### src/rtl/can_tx_scheduler_pkg.sv
// Shared definitions for the CAN transmit scheduler.
//   state_t     : scheduler FSM states (IDLE, SELECT, LAUNCH, WAIT)
//   CAN_ID_W    : standard CAN identifier width (11)
//   CAN_DATA_W  : payload width, up to 8 bytes (64)
//   RETRY_W     : width of the per-mailbox tx_error counter
package can_tx_scheduler_pkg;

    localparam int CAN_ID_W   = 11;
    localparam int CAN_DATA_W = 64;
    localparam int RETRY_W    = 4;

    typedef enum logic [1:0] {
        ST_IDLE   = 2'd0,
        ST_SELECT = 2'd1,
        ST_LAUNCH = 2'd2,
        ST_WAIT   = 2'd3
    } state_t;

endpackage

### src/rtl/can_tx_scheduler_prio.sv
// can_prio_select: combinational CAN-priority picker.
//   pending : one bit per mailbox, set when the mailbox competes
//   ids     : identifier of each mailbox
//   win_idx : index of the pending mailbox with the lowest identifier
//   win_vld : at least one mailbox is pending
// Ties go to the lowest mailbox index because the scan runs upward and
// only replaces the current best on a strictly lower identifier.
module can_prio_select
    import can_tx_scheduler_pkg::*;
#(
    parameter int NUM_MB = 4
) (
    input  logic [NUM_MB-1:0]                pending,
    input  logic [NUM_MB-1:0][CAN_ID_W-1:0]  ids,
    output logic [$clog2(NUM_MB)-1:0]        win_idx,
    output logic                             win_vld
);

    localparam int IDX_W = $clog2(NUM_MB);

    logic [CAN_ID_W-1:0] best_id;

    always_comb begin
        win_vld = 1'b0;
        win_idx = '0;
        best_id = '1;
        for (int i = 0; i < NUM_MB; i++) begin
            if (pending[i] && (!win_vld || (ids[i] < best_id))) begin
                win_vld = 1'b1;
                win_idx = IDX_W'(i);
                best_id = ids[i];
            end
        end
    end

endmodule

### src/rtl/can_tx_scheduler.sv
// can_tx_scheduler: picks the highest-priority (lowest-ID) pending mailbox,
// launches it to the CAN transmitter and handles the transfer outcome.
//   clk, reset                : system clock, synchronous active-high reset
//   mb_load/mb_id/mb_data     : per-mailbox write strobe plus shared id/payload
//   mb_abort                  : per-mailbox cancel strobe
//   mb_pending/mb_done/mb_fail: mailbox status level and one-cycle pulses
//   tx_send/tx_id/tx_data     : launch pulse and active frame to transmitter
//   tx_done/tx_arb_lost/tx_error : outcome pulses from the transmitter
module can_tx_scheduler
    import can_tx_scheduler_pkg::*;
#(
    parameter int NUM_MB    = 4,
    parameter int RETRY_MAX = 8
) (
    input  logic                   clk,
    input  logic                   reset,
    input  logic [NUM_MB-1:0]      mb_load,
    input  logic [CAN_ID_W-1:0]    mb_id,
    input  logic [CAN_DATA_W-1:0]  mb_data,
    input  logic [NUM_MB-1:0]      mb_abort,
    output logic [NUM_MB-1:0]      mb_pending,
    output logic [NUM_MB-1:0]      mb_done,
    output logic [NUM_MB-1:0]      mb_fail,
    output logic                   tx_send,
    output logic [CAN_ID_W-1:0]    tx_id,
    output logic [CAN_DATA_W-1:0]  tx_data,
    input  logic                   tx_done,
    input  logic                   tx_arb_lost,
    input  logic                   tx_error
);

    localparam int IDX_W = $clog2(NUM_MB);

    state_t                              state;
    logic [IDX_W-1:0]                    act_idx;
    logic [IDX_W-1:0]                    cur_act;
    logic                                act_vld;
    logic [IDX_W-1:0]                    win_idx;
    logic                                win_vld;
    logic [NUM_MB-1:0][CAN_ID_W-1:0]     id_q;
    logic [CAN_DATA_W-1:0]               data_q [NUM_MB];
    logic [RETRY_W-1:0]                  retry_cnt [NUM_MB];
    logic [RETRY_W-1:0]                  retry_nxt;
    logic [NUM_MB-1:0]                   abort_lat;
    logic [NUM_MB-1:0]                   is_act;
    logic [NUM_MB-1:0]                   load_acc;
    logic                                outcome;

    can_prio_select #(.NUM_MB(NUM_MB)) u_prio (
        .pending (mb_pending),
        .ids     (id_q),
        .win_idx (win_idx),
        .win_vld (win_vld)
    );

    // During SELECT the mailbox about to win is already treated as active,
    // so a load cannot change the frame between selection and launch.
    always_comb begin
        cur_act  = (state == ST_SELECT) ? win_idx : act_idx;
        act_vld  = (state == ST_SELECT) ? win_vld
                                        : ((state == ST_LAUNCH) || (state == ST_WAIT));
        is_act   = '0;
        load_acc = '0;
        for (int i = 0; i < NUM_MB; i++) begin
            is_act[i]   = act_vld && (cur_act == IDX_W'(i));
            load_acc[i] = mb_load[i] && !mb_abort[i] && !is_act[i];
        end
        retry_nxt = retry_cnt[act_idx] + RETRY_W'(1);
        outcome   = (state == ST_WAIT) && (tx_done || tx_error || tx_arb_lost);
    end

    // Frame storage carries no reset; pending qualifies its contents.
    always_ff @(posedge clk) begin
        for (int i = 0; i < NUM_MB; i++) begin
            if (load_acc[i]) begin
                id_q[i]   <= mb_id;
                data_q[i] <= mb_data;
            end
        end
    end

    always_ff @(posedge clk) begin
        if (reset) begin
            state      <= ST_IDLE;
            act_idx    <= '0;
            mb_pending <= '0;
            mb_done    <= '0;
            mb_fail    <= '0;
            tx_send    <= 1'b0;
            tx_id      <= '0;
            tx_data    <= '0;
            abort_lat  <= '0;
            for (int i = 0; i < NUM_MB; i++) begin
                retry_cnt[i] <= '0;
            end
        end else begin
            mb_done <= '0;
            mb_fail <= '0;
            tx_send <= 1'b0;

            // Host side: loads and aborts; an abort of the active mailbox
            // is deferred until the transmitter reports the outcome.
            for (int i = 0; i < NUM_MB; i++) begin
                if (is_act[i]) begin
                    if (mb_abort[i]) begin
                        abort_lat[i] <= 1'b1;
                    end
                end else if (mb_abort[i]) begin
                    if (mb_pending[i]) begin
                        mb_pending[i] <= 1'b0;
                        mb_fail[i]    <= 1'b1;
                    end
                end else if (load_acc[i]) begin
                    mb_pending[i] <= 1'b1;
                    retry_cnt[i]  <= '0;
                end
            end

            case (state)
                ST_IDLE: begin
                    if (|mb_pending) begin
                        state <= ST_SELECT;
                    end
                end
                ST_SELECT: begin
                    // Everything may have been aborted in the meantime.
                    if (win_vld) begin
                        act_idx <= win_idx;
                        tx_id   <= id_q[win_idx];
                        tx_data <= data_q[win_idx];
                        tx_send <= 1'b1;
                        state   <= ST_LAUNCH;
                    end else begin
                        state <= ST_IDLE;
                    end
                end
                ST_LAUNCH: begin
                    state <= ST_WAIT;
                end
                ST_WAIT: begin
                    if (outcome) begin
                        state              <= ST_IDLE;
                        abort_lat[act_idx] <= 1'b0;
                        if (tx_done) begin
                            mb_pending[act_idx] <= 1'b0;
                            mb_done[act_idx]    <= 1'b1;
                            retry_cnt[act_idx]  <= '0;
                        end else if (abort_lat[act_idx] || mb_abort[act_idx]) begin
                            mb_pending[act_idx] <= 1'b0;
                            mb_fail[act_idx]    <= 1'b1;
                            retry_cnt[act_idx]  <= '0;
                        end else if (tx_error) begin
                            if (retry_nxt == RETRY_W'(RETRY_MAX)) begin
                                mb_pending[act_idx] <= 1'b0;
                                mb_fail[act_idx]    <= 1'b1;
                                retry_cnt[act_idx]  <= '0;
                            end else begin
                                retry_cnt[act_idx] <= retry_nxt;
                            end
                        end
                        // tx_arb_lost alone: stay pending, retry count untouched.
                    end
                end
                default: state <= ST_IDLE;
            endcase
        end
    end

endmodule

### config.mk
export PLATFORM = ihp-sg13g2
export DESIGN_NAME = can_tx_scheduler
export DESIGN_NICKNAME = d
export VERILOG_FILES = /design/src/rtl/can_tx_scheduler_pkg.sv /design/src/rtl/can_tx_scheduler_prio.sv /design/src/rtl/can_tx_scheduler.sv
export SDC_FILE = /design/constraint.sdc
export NUM_CORES = 1
export LEC_CHECK = 0
export BUFFER_PORTS_ARGS = -buffer_cell sg13g2_buf_2
export CORE_MARGIN = 24
export CORE_UTILIZATION = 60
export CTS_CLUSTER_DIAMETER = 150
export DETAILED_ROUTE_END_ITERATION = 16
export HOLD_SLACK_MARGIN = 0.12
export PLACE_DENSITY = 0.91
export SETUP_SLACK_MARGIN = 0.02
export SYNTH_ARGS = -nofsm -noshare
export SYNTH_HDL_FRONTEND = slang
export SYNTH_SLANG_ARGS = --single-unit
### constraint.sdc
create_clock -name clk -period 3.55 [get_ports clk]
set_input_delay 0.355 -clock clk [delete_from_list [all_inputs] [get_ports clk]]
set_output_delay 0.355 -clock clk [all_outputs]
set_load 0.02 [all_outputs]
* After elaboration in Yosys (flattened, before gate mapping)
Memories as Yosys holds them, arrays and structs flattened. A register that Yosys moved wholly into a read port is not among the register bits.
Cells that the tools add are included.
** Storage, ports and cells
- Memories :: 2
- Output and inout port bits :: 88
- RAM bits :: 272
- Flip-flop bits (word level) :: 76
- Logic and storage cells :: 231
** Memories
- data_q :: depth 4, width 64, read ports 1, clocked after Yosys merged registers in 1, write ports 4, RTL line can_tx_scheduler.sv:41 : logic [CAN_DATA_W-1:0] data_q [NUM_MB];
- retry_cnt :: depth 4, width 4, read ports 1, clocked after Yosys merged registers in 1, write ports 5, RTL line can_tx_scheduler.sv:42 : logic [RETRY_W-1:0] retry_cnt [NUM_MB];
** Cells by class
- Muxes and demuxes :: 144
- Reduce and logical (&&, ||, !) cells :: 42
- $add $sub $neg :: 1
- Bitwise gates (word level) :: 15
- $lt $le $gt $ge :: 6
- Equal/unequal tests :: 9
** Operator list (number)
- two-way mux 1 bit :: 106
- two-way mux 4 bit :: 21
- two-way mux 11 bit :: 4
- < comparator 11 bit :: 3
- binary-select mux 11 bit (select 2 bit) :: 1
- logical AND 1 bit :: 17
- two-way mux 2 bit :: 8
- zero test 1 bit :: 11
- AND 4 bit :: 2
- == test 2 bit (second input constant) :: 4
- case mux 2 bit (4 select lines) :: 1
- OR reduction 4 bit :: 2
- logical OR 1 bit :: 7
- OR 1 bit :: 7
- < comparator 2 x 3 -> 1 bit (second input constant) :: 2
- adder 4 x 1 -> 4 bit (second input constant) :: 1
- binary-select mux 1 bit (select 2 bit) :: 2
- == test 2 x 1 -> 1 bit (second input constant) :: 2
- == test 4 bit (second input constant) :: 1
- zero test 2 bit :: 2
- != test 2 bit (second input constant) :: 2
- NOT 1 bit :: 4
- NOT 4 bit :: 1
- OR 4 bit :: 1
- other kinds (4) :: 5

* Longest topological paths before layout
- Depth after elaboration :: 29
- Gate-level depth with buffers :: 28
- Depth with buffers taken out :: 15

* Cells and area by module
A second synthesis with hierarchy kept.
** Second synthesis, totals
- Cell total of the unflattened synthesis :: 1510
- Area, all modules :: 36218.7 um2
** By module, submodules not included
- can_tx_scheduler :: instances 1, cells an instance 1300, area each 34096.1 um2
- can_prio_select :: instances 1, cells an instance 210, area each 2122.5 um2

* Worst setup path before layout
OpenSTA, ideal clock, no wires.
- Kind :: flip-flop to flip-flop
- Start point :: reg id_q[20] (netlist bit)
- End point :: mem data_q[0][1]
- Data arrival time :: 2.953 ns
- Cell stages (with the launch flop) :: 28
- Library setup time :: 0.122 ns
- Slack :: 0.476 ns
- Period minus slack after synthesis :: 3.074 ns
- Required time :: 3.428 ns
- Cell sequence :: dfrbpq_1 > buf_8 > nand2b_2 > buf_8 > nand2_1 > a221oi_1 > buf_4 > nor2_2 > buf_8 > o21ai_1 > buf_4 > mux2_1 > a221oi_1 > or4_1 > buf_2 > a21o_1 > buf_4 > mux2_1 > or2_1 > a221oi_1 > buf_2 > a221oi_1 > buf_4 > o21ai_1 > buf_8 > buf_16 > buf_16 > mux2_1
** RTL lines
- from (decl) :: RTL line can_tx_scheduler.sv:40 : logic [NUM_MB-1:0][CAN_ID_W-1:0] id_q;
- from (signal, indexed assignment) :: RTL line can_tx_scheduler.sv:76 : id_q[i] <= mb_id;
- to (decl) :: RTL line can_tx_scheduler.sv:41

* Worst setup path after layout
- Start point :: reg id_q[10] (netlist bit)
- End point :: reg tx_data[22] (read register of data_q)
** Between the ends
- Cells in the longest elaborated chain, start to end :: 14
- Elaborated cells between the ends (all ways) :: 21
- Those cells by class :: order compare (3); mux (9); reduce/logical (9)
** Ends and longest elaborated chain
- two-way mux 11 bit (*) :: RTL line can_tx_scheduler_prio.sv:28 : if (pending[i] && (!win_vld || (ids[i] < best_id))) begin
- < comparator 11 bit :: RTL line can_tx_scheduler_prio.sv:28
- logical OR 1 bit :: RTL line can_tx_scheduler_prio.sv:28
- logical AND 1 bit :: RTL line can_tx_scheduler_prio.sv:28
- two-way mux 11 bit or two-way mux 1 bit (tied branches) :: RTL line can_tx_scheduler_prio.sv:28
- < comparator 11 bit or zero test 1 bit (tied branches) :: RTL line can_tx_scheduler_prio.sv:28
- logical OR 1 bit :: RTL line can_tx_scheduler_prio.sv:28
- logical AND 1 bit :: RTL line can_tx_scheduler_prio.sv:28
- two-way mux 11 bit or two-way mux 1 bit (tied branches) :: RTL line can_tx_scheduler_prio.sv:28
- < comparator 11 bit or zero test 1 bit (tied branches) :: RTL line can_tx_scheduler_prio.sv:28
- logical OR 1 bit :: RTL line can_tx_scheduler_prio.sv:28
- logical AND 1 bit :: RTL line can_tx_scheduler_prio.sv:28
- two-way mux 1 bit :: RTL line can_tx_scheduler_prio.sv:28
- AND reduction 2 bit (no source line)
- to (decl) :: RTL line can_tx_scheduler.sv:26 : output logic [CAN_DATA_W-1:0] tx_data,
Every way passes the cells marked *; elsewhere a longest branch is shown, timed or not.
A chain may end at the register's enable or synchronous reset.

==> PnR_summary.wiki <==
{| class="wikitable"
! Metric !! Value
|-
| Final wirelength || 92100 um
|-
| Category of the worst setup path launch point || flip-flop
|-
| Syn. warnings || 1
|-
| Post-Synthesis Cell Area || 39900 um2
|-
| Max-cap check violation count || 0
|-
| Final #Nets || 2938
|-
| Final cell count without fillers || 2853
|-
| Cells taking the most area after synthesis || dfrbpq_1 (51%), mux2_1 (14%), a21oi_1 (3.8%)
|-
| Number of levels in the clock H-tree || 3
|-
| Share of the clock period used by the worst path after layout || 1.02
|-
| Number of tap instances || 0
|-
| Setup TNS || -0.482 ns
|-
| Fraction of synthesized cell area taken by the top area cell type || 0.509
|-
| Library cell occupying the most area in the post-synthesis netlist || dfrbpq_1
|-
| Final worst hold slack || 0.195 ns
|-
| Slew Limit Headroom || 0.809
|-
| Routed len/inst || 32.3 um
|-
| Vias in the first global route || 18300
|-
| Standard cell with the maximum stage delay on the critical path || nor4_1
|-
| Number of buffers created by CTS || 61
|-
| Worst clock skew on the final layout || 0.0183 ns
|-
| Final setup viols || 29
|-
| Max Freq || 277 MHz
|-
| Max-fanout violation count || 0
|-
| Share of final-layout standard cells stronger than drive strength 1 || 0.139
|-
| Critical Path, Cell by Cell || inv_2 -> a221oi_1 -> a221oi_1 -> nand2b_2 -> a21oi_2 -> buf_2 -> mux2_1 -> a22oi_1 -> buf_1 -> buf_1 -> a221oi_1 -> a21o_1 -> o21ai_1 -> nand4_1 -> buf_2 -> a21oi_1 -> buf_8 -> buf_1 -> buf_2 -> a21oi_1 -> nor4_1 -> a21oi_1
|-
| Maximum number of pins on one net before global-route repair || 9
|-
| Final-report max-slew violation count || 0
|-
| Critical Setup Path Class || flip-flop to flip-flop
|-
| Hold violation count in the final report || 0
|-
| Buffer cell driving the clock tree root || buf_8
|-
| Routability cong. || 0.536
|-
| Critical Path RT || 3.76 ns
|-
| Part of the Yosys area used for sequential elements || 0.509
|-
| GRT Total Usage || 0.122
|-
| Count of TritonRoute iterations in the first routing pass || 5
|-
| Placement Rows || 67
|-
| CORE AREA || 65300 um2
|-
| Leakage power summed over all cells || 1490 nW
|-
| Count of routing violations after the opening detailed-route iteration || 1855
|-
| Placement Setup Slack || -0.345 ns
|-
| Outcome || finished with violations
|-
| Die width || 306 um
|-
| Routed vias/inst || 6.70
|-
| Transition at the pin with the smallest max-transition slack || 0.480 ns
|-
| Die height || 306 um
|-
| Sink Count || 414
|-
| Register clock-pin slew on the reported worst setup and hold paths || 0.03 ns
|-
| Clock tree from TritonCTS || done
|-
| Number of buffers and inverters on the critical path || 8
|-
| Most used standard cells in the synthesized netlist || dfrbpq_1 (414), mux2_1 (317), a21oi_1 (166)
|-
| Clock latency reported for the late side of the worst-skew pair || 0.35 ns
|-
| Crit end category || flip-flop
|-
| Count leader, synth || dfrbpq_1
|-
| Class of the most critical hold timing path || input pin to flip-flop
|-
| Avg Cell Area, Syn || 18.7 um2
|-
| Number of antenna-violating nets in the routed design || 0
|-
| Data arrival time of the critical path || 3.82 ns
|-
| Dominant register cell in the synthesized netlist || dfrbpq_1
|-
| Estimated wirelength of the detail-placed design || 68200 um
|-
| Post-layout power || 14.5 mW
|-
| Worst stage delay on the critical path || 0.27 ns
|-
| Worst vdd rail ir drop || 3.94 mV
|-
| Power density over the cells || 305 nW/um2
|-
| Global-route congestion overflow total || 0
|-
| Antenna Cells || 0
|-
| Unrepaired setup endpoints after global routing || yes
|-
| Synthesized netlist cell count || 2128
|-
| Maximum net fanout on the critical path || 8
|-
| Initial antenna violation count || 0
|-
| Initial standard-cell utilization of the core || 0.611
|-
| Time the worst path needs with I/O delays and setup || 3.61 ns
|-
| Final critical-path setup slack || -0.0626 ns
|-
| Buffers added on ports || 175
|-
| Number of top-level pins || 176
|-
| Area of the die || 93500 um2
|-
| Layout overhead on the synthesized area || 19.0%
|-
| Number of storage elements in the synthesis netlist || 414
|-
| Placed cell count || 2737
|-
| Total via count after detailed routing || 19100
|-
| Global-route wire length before repair || 135000 um
|-
| Violations in the final reports || negative setup slack
|-
| Number of library cell types mapped by synthesis || 37
|-
| Family with the most delay on the worst path || compound AO/OA/AOI/OAI gates
|-
| Maximum count of clock buffers along a single path || 3
|-
| Drc violations || 0
|}
-- metal layers --
| metal | part of all wire | track usage | up-vias | wire length [um] |
|---|---|---|---|---|
| Metal2 | 0.50 | 0.318 | 8791 | 46100 |
| Metal5 | 0.0026 | 0 | - | 243 |
| Metal4 | 0.099 | 0.0114 | 44 | 9110 |
| Metal3 | 0.40 | 0.175 | 1332 | 36700 |
| Metal1 | - | - | 8950 | - |
-- what timing repair did --
item	in CTS	in global routing
pin swaps	10	28
resized for setup	22	81
setup endpoints to repair	376	388
setup buffers	10	40
hold buffers	0	0
-- area by class of cell --
cell class,instances,area [um2]
multi-input cells,1409,16600
fillers,2542,17800
clock inverters,1,7.26
tie cells,414,3000
inverters,52,298
repair buffers,498,4470
flip-flops and latches,414,20300
clock buffers,65,2750
-- layout by cell type, fill, tap and decap left out, types with 69 or more instances in the layout --
master / Yosys / layout
tiehi: 1 / 414
dfrbpq_1: 414 / 406
mux2_1: 317 / 316
buf_2: 61 / 244
buf_1: 130 / 217
a21oi_1: 166 / 164
nand3_1: 160 / 160
nand2_1: 127 / 126
nor3_1: 113 / 110
and2_1: 91 / 90
o21ai_1: 73 / 73
and4_1: 71 / 69
-- cell families after synthesis --
logic type,after synthesis,synth area share
multiplexers,321,0.148
XOR/XNOR,2,0.000728
other,1,0.000182
AND/OR/NAND/NOR,765,0.182
flip-flops,414,0.509
buffers and inverters,304,0.0787
AO/OA/AOI/OAI,321,0.0819
-- power by group --
group	total (mW)	internal, mW	switching (mW)
sequential	7.94	7.49	0.447
clock	3.82	2.46	1.36
combinational	2.71	1.21	1.50
-- per-stage QoR --
stage,utilization,cell area [um2]
CTS,0.717,46800
finish,0.727,47500
global placement,0.672,43900
global route,0.727,47500
detailed placement,0.672,43900
floorplan,-,42900
-- final timing paths --
| path | from | endpoint | slack [ns] | cells after the start |
|---|---|---|---|---|
| setup / recovery | id_q[10]$_DFFE_PP_ | tx_data[22]$_SDFFE_PP0P_ | -0.06 | 22 |
| hold / removal | mb_abort[1] | mb_pending[1]$_SDFF_PP0_ | 0.20 | 2 |
| setup reg to reg | id_q[10]$_DFFE_PP_ | tx_data[22]$_SDFFE_PP0P_ | -0.06 | 22 |
| hold reg to reg | data_q[1][59]$_DFFE_PP_ | tx_data[59]$_SDFFE_PP0P_ | 0.30 | 2 |
-- flip-flops by register name (all words and copies together), names as in the netlist, 4 cells and up, named ones only --
register / count
tx_id: 11
retry_cnt: 16
mb_done: 4
mb_pending: 4
tx_data: 64
abort_lat: 4
mb_fail: 4
id_q: 44
data_q: 256
(Power assumes the default switching activity.)
